File: config.mk
export PLATFORM = ihp-sg13g2
export DESIGN_NAME = hwpe_stream_tcdm_req_slice_flat
export DESIGN_NICKNAME = d
export VERILOG_FILES = /design/src/rtl/hwpe_stream_tcdm_req_slice_pkg.sv /design/src/rtl/hwpe_stream_tcdm_req_slice_if.sv /design/src/rtl/hwpe_stream_tcdm_req_slice_skid.sv /design/src/rtl/hwpe_stream_tcdm_req_slice.sv /design/src/flat_wrapper.sv
export SDC_FILE = /design/constraint.sdc
export NUM_CORES = 1
export LEC_CHECK = 0
export BUFFER_PORTS_ARGS = -buffer_cell sg13g2_buf_1
export CAP_MARGIN = 10
export CORE_MARGIN = 20
export CORE_UTILIZATION = 52
export DETAILED_ROUTE_END_ITERATION = 10
export GPL_TIMING_DRIVEN = 0
export PLACE_DENSITY_LB_ADDON = 0.1
export SLEW_MARGIN = 25
export SYNTH_ARGS = -nofsm -noshare
export SYNTH_HDL_FRONTEND = slang
export SYNTH_SLANG_ARGS = --single-unit
File: constraint.sdc
create_clock -name clk_i -period 1.21 [get_ports clk_i]
set_input_delay 0.0605 -clock clk_i [delete_from_list [all_inputs] [get_ports clk_i]]
set_output_delay 0.0605 -clock clk_i [all_outputs]
set_load 0.005 [all_outputs]
File: src/rtl/hwpe_stream_tcdm_req_slice_pkg.sv
// Shared constants for the HWPE stream TCDM request slice.
package hwpe_stream_package;

    localparam int unsigned HWPE_STREAM_TCDM_AW = 32;
    localparam int unsigned HWPE_STREAM_TCDM_DW = 32;
    localparam int unsigned HWPE_STREAM_TCDM_BW = HWPE_STREAM_TCDM_DW / 8;

    // Default bound on granted requests still waiting for their r_valid.
    localparam int unsigned HWPE_STREAM_TCDM_MAX_OUTSTANDING = 4;

endpackage

File: src/rtl/hwpe_stream_tcdm_req_slice_if.sv
// TCDM request/response bundle; the master drives requests, the slave answers.
interface hwpe_stream_intf_tcdm;
    import hwpe_stream_package::*;

    logic                           req;
    logic                           gnt;
    logic [HWPE_STREAM_TCDM_AW-1:0] add;
    logic                           wen;
    logic [HWPE_STREAM_TCDM_BW-1:0] be;
    logic [HWPE_STREAM_TCDM_DW-1:0] data;
    logic [HWPE_STREAM_TCDM_DW-1:0] r_data;
    logic                           r_valid;

    modport master (
        output req, add, wen, be, data,
        input  gnt, r_data, r_valid
    );

    modport slave (
        input  req, add, wen, be, data,
        output gnt, r_data, r_valid
    );

endinterface

File: src/rtl/hwpe_stream_tcdm_req_slice_skid.sv
// Two-entry FIFO holding request payloads between the slave and master sides.
// The head slot is never overwritten while occupied, so the presented payload
// stays stable until it is popped.
module hwpe_stream_tcdm_req_skid
    import hwpe_stream_package::*;
(
    input  logic                           clk_i,
    input  logic                           rst_ni,
    input  logic                           clear_i,
    input  logic                           push_i,
    input  logic                           pop_i,
    input  logic [HWPE_STREAM_TCDM_AW-1:0] add_i,
    input  logic                           wen_i,
    input  logic [HWPE_STREAM_TCDM_BW-1:0] be_i,
    input  logic [HWPE_STREAM_TCDM_DW-1:0] data_i,
    output logic                           full_o,
    output logic                           empty_o,
    output logic [HWPE_STREAM_TCDM_AW-1:0] add_o,
    output logic                           wen_o,
    output logic [HWPE_STREAM_TCDM_BW-1:0] be_o,
    output logic [HWPE_STREAM_TCDM_DW-1:0] data_o
);

    struct packed {
        logic [HWPE_STREAM_TCDM_AW-1:0] add;
        logic                           wen;
        logic [HWPE_STREAM_TCDM_BW-1:0] be;
        logic [HWPE_STREAM_TCDM_DW-1:0] data;
    } mem_q [2], wr_entry, rd_entry;

    logic       wr_ptr_q;
    logic       rd_ptr_q;
    logic [1:0] count_q;

    // Pack the incoming payload into one entry.
    always_comb begin
        wr_entry      = '0;
        wr_entry.add  = add_i;
        wr_entry.wen  = wen_i;
        wr_entry.be   = be_i;
        wr_entry.data = data_i;
    end

    assign rd_entry = mem_q[rd_ptr_q];
    assign add_o    = rd_entry.add;
    assign wen_o    = rd_entry.wen;
    assign be_o     = rd_entry.be;
    assign data_o   = rd_entry.data;
    assign full_o   = (count_q == 2'd2);
    assign empty_o  = (count_q == 2'd0);

    // Storage, pointers and occupancy; a flush empties the FIFO but leaves payloads.
    always_ff @(posedge clk_i or negedge rst_ni) begin
        if (!rst_ni) begin
            for (int i = 0; i < 2; i++) mem_q[i] <= '0;
            wr_ptr_q <= 1'b0;
            rd_ptr_q <= 1'b0;
            count_q  <= 2'd0;
        end else if (clear_i) begin
            wr_ptr_q <= 1'b0;
            rd_ptr_q <= 1'b0;
            count_q  <= 2'd0;
        end else begin
            if (push_i) begin
                mem_q[wr_ptr_q] <= wr_entry;
                wr_ptr_q        <= ~wr_ptr_q;
            end
            if (pop_i) rd_ptr_q <= ~rd_ptr_q;
            case ({push_i, pop_i})
                2'b10:   count_q <= count_q + 2'd1;
                2'b01:   count_q <= count_q - 2'd1;
                default: count_q <= count_q;
            endcase
        end
    end

endmodule

File: src/rtl/hwpe_stream_tcdm_req_slice.sv
// Registered TCDM request slice: a 2-entry skid buffer on the request path,
// a bound on outstanding reads, and pass-through responses.
module hwpe_stream_tcdm_req_slice
    import hwpe_stream_package::*;
#(
    parameter int unsigned MAX_OUTSTANDING = HWPE_STREAM_TCDM_MAX_OUTSTANDING
) (
    input  logic                 clk_i,
    input  logic                 rst_ni,
    input  logic                 clear_i,
    hwpe_stream_intf_tcdm.slave  tcdm_slave,
    hwpe_stream_intf_tcdm.master tcdm_master,
    output logic                 busy_o
);

    localparam int unsigned      OW      = $clog2(MAX_OUTSTANDING + 1);
    localparam logic [OW-1:0]    OUT_MAX = OW'(MAX_OUTSTANDING);

    logic          ready_q;
    logic [OW-1:0] out_q;
    logic          full;
    logic          empty;
    logic          slave_gnt;
    logic          master_req;
    logic          push;
    logic          pop;

    // Holds slave gnt low until the first edge after reset release.
    always_ff @(posedge clk_i or negedge rst_ni) begin
        if (!rst_ni) ready_q <= 1'b0;
        else         ready_q <= 1'b1;
    end

    // Grant depends only on state and the flush, never on the incoming req.
    assign slave_gnt      = ready_q & ~full & ~clear_i;
    assign tcdm_slave.gnt = slave_gnt;
    assign push           = tcdm_slave.req & slave_gnt;

    // A request is presented only while the outstanding budget has room.
    assign master_req      = ~empty & (out_q < OUT_MAX) & ~clear_i;
    assign tcdm_master.req = master_req;
    assign pop             = master_req & tcdm_master.gnt;

    hwpe_stream_tcdm_req_skid i_skid (
        .clk_i   (clk_i),
        .rst_ni  (rst_ni),
        .clear_i (clear_i),
        .push_i  (push),
        .pop_i   (pop),
        .add_i   (tcdm_slave.add),
        .wen_i   (tcdm_slave.wen),
        .be_i    (tcdm_slave.be),
        .data_i  (tcdm_slave.data),
        .full_o  (full),
        .empty_o (empty),
        .add_o   (tcdm_master.add),
        .wen_o   (tcdm_master.wen),
        .be_o    (tcdm_master.be),
        .data_o  (tcdm_master.data)
    );

    assign tcdm_slave.r_valid = tcdm_master.r_valid;
    assign tcdm_slave.r_data  = tcdm_master.r_data;

    // Outstanding tracker: survives a flush; a stray r_valid at zero is ignored.
    always_ff @(posedge clk_i or negedge rst_ni) begin
        if (!rst_ni) begin
            out_q <= '0;
        end else if (pop && !tcdm_master.r_valid) begin
            out_q <= out_q + OW'(1);
        end else if (!pop && tcdm_master.r_valid && (out_q != '0)) begin
            out_q <= out_q - OW'(1);
        end
    end

    assign busy_o = ~empty | (out_q != '0);

endmodule

File: src/flat_wrapper.sv
// flat-port wrapper written by rule: the top's interface ports become plain ports
module hwpe_stream_tcdm_req_slice_flat import hwpe_stream_package::*;
#(
    parameter int unsigned MAX_OUTSTANDING = HWPE_STREAM_TCDM_MAX_OUTSTANDING
)
  (clk_i, rst_ni, clear_i, busy_o, tcdm_slave_req, tcdm_slave_add, tcdm_slave_wen, tcdm_slave_be, tcdm_slave_data, tcdm_slave_gnt, tcdm_slave_r_data, tcdm_slave_r_valid, tcdm_master_req, tcdm_master_add, tcdm_master_wen, tcdm_master_be, tcdm_master_data, tcdm_master_gnt, tcdm_master_r_data, tcdm_master_r_valid);
  hwpe_stream_intf_tcdm tcdm_slave_i ();
  hwpe_stream_intf_tcdm tcdm_master_i ();
  input  logic clk_i;
  input  logic rst_ni;
  input  logic clear_i;
  output logic busy_o;
  input wire logic [$bits(tcdm_slave_i.req)-1:0] tcdm_slave_req;
  input wire logic [$bits(tcdm_slave_i.add)-1:0] tcdm_slave_add;
  input wire logic [$bits(tcdm_slave_i.wen)-1:0] tcdm_slave_wen;
  input wire logic [$bits(tcdm_slave_i.be)-1:0] tcdm_slave_be;
  input wire logic [$bits(tcdm_slave_i.data)-1:0] tcdm_slave_data;
  output wire logic [$bits(tcdm_slave_i.gnt)-1:0] tcdm_slave_gnt;
  output wire logic [$bits(tcdm_slave_i.r_data)-1:0] tcdm_slave_r_data;
  output wire logic [$bits(tcdm_slave_i.r_valid)-1:0] tcdm_slave_r_valid;
  output wire logic [$bits(tcdm_master_i.req)-1:0] tcdm_master_req;
  output wire logic [$bits(tcdm_master_i.add)-1:0] tcdm_master_add;
  output wire logic [$bits(tcdm_master_i.wen)-1:0] tcdm_master_wen;
  output wire logic [$bits(tcdm_master_i.be)-1:0] tcdm_master_be;
  output wire logic [$bits(tcdm_master_i.data)-1:0] tcdm_master_data;
  input wire logic [$bits(tcdm_master_i.gnt)-1:0] tcdm_master_gnt;
  input wire logic [$bits(tcdm_master_i.r_data)-1:0] tcdm_master_r_data;
  input wire logic [$bits(tcdm_master_i.r_valid)-1:0] tcdm_master_r_valid;
  assign tcdm_slave_i.req = tcdm_slave_req;
  assign tcdm_slave_i.add = tcdm_slave_add;
  assign tcdm_slave_i.wen = tcdm_slave_wen;
  assign tcdm_slave_i.be = tcdm_slave_be;
  assign tcdm_slave_i.data = tcdm_slave_data;
  assign tcdm_slave_gnt = tcdm_slave_i.gnt;
  assign tcdm_slave_r_data = tcdm_slave_i.r_data;
  assign tcdm_slave_r_valid = tcdm_slave_i.r_valid;
  assign tcdm_master_req = tcdm_master_i.req;
  assign tcdm_master_add = tcdm_master_i.add;
  assign tcdm_master_wen = tcdm_master_i.wen;
  assign tcdm_master_be = tcdm_master_i.be;
  assign tcdm_master_data = tcdm_master_i.data;
  assign tcdm_master_i.gnt = tcdm_master_gnt;
  assign tcdm_master_i.r_data = tcdm_master_r_data;
  assign tcdm_master_i.r_valid = tcdm_master_r_valid;
  hwpe_stream_tcdm_req_slice #(.MAX_OUTSTANDING(MAX_OUTSTANDING)) u_core (.clk_i(clk_i), .rst_ni(rst_ni), .clear_i(clear_i), .tcdm_slave(tcdm_slave_i), .tcdm_master(tcdm_master_i), .busy_o(busy_o));
endmodule
# Yosys cells after proc, flatten, opt, wreduce, memory -nomap -nowiden
# Cells that the tools add are included.
# totals
word_cells,65
input_bits,107
out_inout_bits,105
ff_bits,146
# classes
reduce_logical,13
n_eq_ne,3
n_lt_le_gt_ge,4
n_bitwise,14
muxes,14
n_addsub,4
# op_table
op,n
$mux 69,4
$bwmux 138,1
$demux 69 s1,1
$and 1x1->1,6
$mux 3,2
$reduce_bool 2->1,3
$reduce_bool 3->1,2
$not 1->1,5
$eq 2x2->1 const B,2
$ge 2x2->1 const B,2
$logic_and 1x1->1,4
$mux 1,4
$not 1->2,2
$pmux 2 s2,1
$add 3x1->3 const B,1
$lt 3x3->1 const B,1
$sub 3x1->3 const B,1
$add 2x1->2 const B,1
$eq 2x1->1 const B,1
$logic_not 1->1,2
$logic_not 2->1,1
$lt 2x1->1 const B,1
$mux 2,1
$reduce_and 2->1,1
other kinds (2),2

# Longest topological paths before layout
# depth
ltp_word,10
ltp_mapped,8
mapped_depth_nobuf,4

# By module
# From an unflattened synthesis, not the netlist that was laid out.
# hier_totals
hier_cells,459
area_unflattened_um2,12181.8
# by_module_without_submodules
mod,cells_per_inst,instances,area_each_um2,seq_area_each_um2
hwpe_stream_tcdm_req_skid,393,1,11456.1,6956.4
hwpe_stream_tcdm_req_slice,66,1,725.8,196.0

# Worst setup path after synthesis
# OpenSTA, ideal clock, no wires.
# synth_timing
path_kind,reg-to-reg
startpoint,reg u_core.i_skid.count_q[0]
endpoint,reg u_core.i_skid.mem_q[134] in the netlist's numbering
period_less_slack_ps,995
t_required_ps,1088
setup_slack_ps,215
arrival_time_ps,873
n_path_buf,3
stages_incl_launch_ff,8
setup_ps,122
path_cell_list,dfrbpq_1 nand2b_1 nand3_1 nor2_1 buf_2 buf_8 buf_8 mux2_1
# synth_between
elab_chain_cells,6
# synth_rtl
element,line_no,rtl
start: declaration,hwpe_stream_tcdm_req_slice_skid.sv:33,logic [1:0] count_q;
start signal: assignment,hwpe_stream_tcdm_req_slice_skid.sv:70,2'b10: count_q <= count_q + 2'd1;
start signal: assignment,hwpe_stream_tcdm_req_slice_skid.sv:71,2'b01: count_q <= count_q - 2'd1;
start signal: assignment,hwpe_stream_tcdm_req_slice_skid.sv:72,default: count_q <= count_q;
$eq 2x2->1,hwpe_stream_tcdm_req_slice_skid.sv:49,assign full_o = (count_q == 2'd2);
$not 1->1,hwpe_stream_tcdm_req_slice.sv:35,assign slave_gnt = ready_q & ~full & ~clear_i;
$and 1x1->1 (2 in series),hwpe_stream_tcdm_req_slice.sv:35,
$and 1x1->1,hwpe_stream_tcdm_req_slice.sv:37,assign push = tcdm_slave.req & slave_gnt;
$reduce_and 2->1 (no source line),n/a,
end signal: indexed assignment,hwpe_stream_tcdm_req_slice_skid.sv:65,mem_q[wr_ptr_q] <= wr_entry;
end: declaration,hwpe_stream_tcdm_req_slice_skid.sv:29,"} mem_q [2], wr_entry, rd_entry;"
# No other way between the ends.
# A chain may end at the register's enable or synchronous reset.

# Worst setup path in the final report
# layout_timing
startpoint,reg u_core.ready_q
endpoint,reg u_core.i_skid.mem_q[63] in the netlist's numbering
# layout_between
elab_chain_cells,4
# layout_rtl
element,line_no,rtl
start: declaration,hwpe_stream_tcdm_req_slice.sv:19,logic ready_q;
start signal: assignment,hwpe_stream_tcdm_req_slice.sv:30,if (!rst_ni) ready_q <= 1'b0;
start signal: assignment,hwpe_stream_tcdm_req_slice.sv:31,else ready_q <= 1'b1;
$and 1x1->1 (2 in series),hwpe_stream_tcdm_req_slice.sv:35,
$and 1x1->1,hwpe_stream_tcdm_req_slice.sv:37,
$reduce_and 2->1 (no source line),n/a,
# No other way between the ends.

==> impl_metrics.py <==
metrics = {
    "logic_synthesis": {
        "postSynthCellCount": 453,
        "syn_area_um2": 12000,
        "synth_seq_cells": 146,
        "ys_warn_count": 1,
        "syn_nets": 560,
        "syn_avg_cell_area_um2": 26.4,
        "yosysUniqueCellTypes": 24,
        "ys_seq_area_share_pct": 59.8,
    },
    "placed_design": {
        "place.gp.congestion": 0.705,
        "portBuffers": 178,
        "dp.final_hpwl_um": 19200,
        "placed_area_um2": 13600,
        "dpl_worst_slack_ns": -0.542,
    },
    "global_routing": {
        "grt_pass1_vias": 5282,
        "grt_pass1_wl_um": 39800,
        "globalRouteTotalUtil_pct": 9.74,
        "antenna_found_initial": 0,
        "grt_max_degree": 17,
        "gr-total-overflow": 0,
    },
    "worst_setup_path": {
        "cp.buffers_inverters": 5,
        "worstSetupPathType": "flop to flop",
        "cp.required_ns": 1.46,
        "crit_path_max_incr_delay_ns": 0.18,
        "cp.depth": 9,
        "ff2ff_setup_slack_ns": 0.04,
        "critPathSlowestCell": "dfrbpq_1",
        "cp.arrival_ns": 1.42,
        "reg2reg_depth": 9,
        "crit_fanout": 8,
        "end_kind": "flop",
        "cpLargestDelayFamily": "buffers and inverters",
        "critPathLaunchType": "flop",
        "startpoint": "u_core.ready_q",
        "reg2reg_to": "u_core.i_skid.mem_q[63]",
        "crit_top_cell": "buf_16",
        "reg2reg_from": "u_core.ready_q",
        "critPathCapture": "u_core.i_skid.mem_q[63]",
        "path_cells": "nor2b_2 > and2_1 > nand3_1 > buf_8 > buf_16 > buf_16 > buf_16 > buf_16 > mux2_1",
    },
    "run_status": {
        "violations": "max-fanout violations",
        "status": "finished with violations",
    },
    "timing": {
        "finalCritPeriodShare_pct": 96.7,
        "drv_fanout": 1,
        "clock-skew-final_ns": 0.0126,
        "hold_viol": 0,
        "max_freq_mhz": 854,
        "worstMarginPinSlew_ns": 0.244,
        "holdWs_ns": 0.0253,
        "fin_ws_ns": 0.0397,
        "finalCriticalPeriod_ns": 1.17,
        "slew_headroom_pct": 90.3,
        "setup_viol": 0,
        "rsz0062_at_grt": "true",
        "final_max_slew_viol_count": 0,
        "tns_ns": 0,
    },
    "routing": {
        "ant_nets": 0,
        "vias": 4615,
        "dr.pass1.iters": 4,
        "via_per_inst": 5.64,
        "wirelength_um": 26600,
        "post-route-drc-count": 0,
        "routedWlPerCell_um": 32.5,
        "drt_iter0_drc": 169,
    },
    "floorplanning": {
        "rows": 39,
        "core_area_um2": 22300,
        "nWellTaps": 0,
        "die_w_um": 192,
        "ioPinCount": 212,
        "initial_core_util_pct": 53.7,
        "die_area_um2": 36700,
        "die-height_um": 192,
    },
    "cells_and_area": {
        "diodes": 0,
        "area_growth_pct": 42.4,
        "layout.nets": 913,
        "drive_gt1_share_pct": 14.2,
        "post-route-util_pct": 76.4,
        "final_cell_mix": "buf_1, mux2_1, dfrbpq_1",
        "layout_commonest_cell": "buf_1",
        "stdcell_area_um2": 17000,
    },
    "clock_network": {
        "cts_tree": "done",
        "cts_inserted_buffers": 49,
        "cts_max_level": 5,
        "clock_path_buffers": 3,
        "clock_sinks": 146,
        "clkLatencyLatePin_ns": 0.38,
        "clk_pin_slew_ns": 0.03,
        "clockRootBuffer": "buf_8",
    },
    "pwr": {
        "p_leak_nw": 516,
        "vdd_drop_max_uv": 11300,
        "p_per_area_nw_per_um2": 971,
    },
    "job": {
        "maxCapViolations": 0,
    },
    "hold_path": {
        "min_path_type": "input port to flop",
    },
}
-- power breakdown --
part	internal, mW	switching, mW
Combinational	1.46	0.777
Sequential	8.17	0.431
Clock	3.95	1.74
Total	13.6	2.95
-- cell type report --
cell class | instances | area, µm²
sequential | 146 | 7160
fill | 808 | 5260
multi-input combinational | 246 | 4160
timing repair buffer | 305 | 3350
clock buffer | 49 | 1500
buffer | 55 | 764
clock inverter | 14 | 76.2
inverter | 2 | 10.9
tie | 1 | 7.26
-- Yosys cell counts, drive strengths merged --
| master | instances | area share, % |
|---|---|---|
| a21o | 1 | 0.11 |
| a21oi | 2 | 0.15 |
| and2 | 1 | 0.076 |
| buf | 58 | 5.3 |
| dfrbpq | 146 | 60 |
| inv | 2 | 0.091 |
| mux2 | 210 | 32 |
| nand2 | 3 | 0.18 |
| nand2b | 6 | 0.46 |
| nand3 | 3 | 0.23 |
| nand3b | 1 | 0.11 |
| nor2 | 7 | 0.42 |
| nor2b | 2 | 0.18 |
| nor3 | 2 | 0.21 |
| nor4 | 1 | 0.091 |
| o21ai | 4 | 0.30 |
| tiehi | 1 | 0.061 |
| xnor2 | 3 | 0.36 |
-- registers in the layout, summed over array words and instances (netlist names) --
| signal | cells |
|---|---|
| u_core.i_skid.mem_q | 138 |
| u_core.out_q | 3 |
| u_core.i_skid.count_q | 2 |
| u_core.i_skid.rd_ptr_q | 1 |
| u_core.i_skid.wr_ptr_q | 1 |
| u_core.ready_q | 1 |
-- stage by stage --
stage          std cells  total power, mW
2_1_floorplan        453             9.72
3_3_place_gp         631             10.5
3_5_place_dp         676             10.6
4_1_cts              814             16.5
5_1_grt              818             17.1
6_report             818             16.5
-- logic make-up (layout without fill, tap and decap cells) --
kind of cell | Yosys count | after routing | synth area share, %
compound gates | 7 | 7 | 0.561
xor+xnor | 3 | 3 | 0.364
buf+inv | 60 | 425 | 5.41
flops | 146 | 146 | 59.8
mux | 210 | 210 | 31.9
other cells | 1 | 1 | 0.0607
simple gates | 26 | 26 | 1.96
-- per-layer routing --
metal   track usage (%)  routed length [µm]  vias up
Metal4                0                 205        0
Metal3             15.3               11700       42
Metal2             24.8               14700     2151
Metal1                -                   -     2422
Metal5                0                   0        -
-- how the worst min path moves through the flow --
stage,start,endpoint,slack [ns],depth (start not counted)
after global placement,clear_i,u_core.i_skid.count_q[1],0.19,2
final,tcdm_master_gnt,u_core.i_skid.count_q[1],0.03,4
after detailed placement,clear_i,u_core.i_skid.count_q[1],0.20,2
after floorplan,rst_ni,u_core.i_skid.count_q[0],0.16,0
after global routing,tcdm_master_gnt,u_core.i_skid.count_q[1],0.05,4
after CTS,tcdm_master_gnt,u_core.i_skid.count_q[1],0.002,4
-- worst register-to-register path: cells and delay by family (launching register included) --
| kind | cells | stage delay, ns |
|---|---|---|
| flip-flops | 1 | 0.18 |
| AND/OR/NAND/NOR | 3 | 0.33 |
| multiplexers | 1 | 0.13 |
| buffers and inverters | 5 | 0.42 |
-- timing repair --
item                       CTS  global route
setup buffers                7             6
hold endpoints to repair   144             0
pin swaps                    2             3
gates resized for setup     62            35
setup endpoints to repair  183           103
hold buffers                70             0
(Power assumes the default switching activity.)
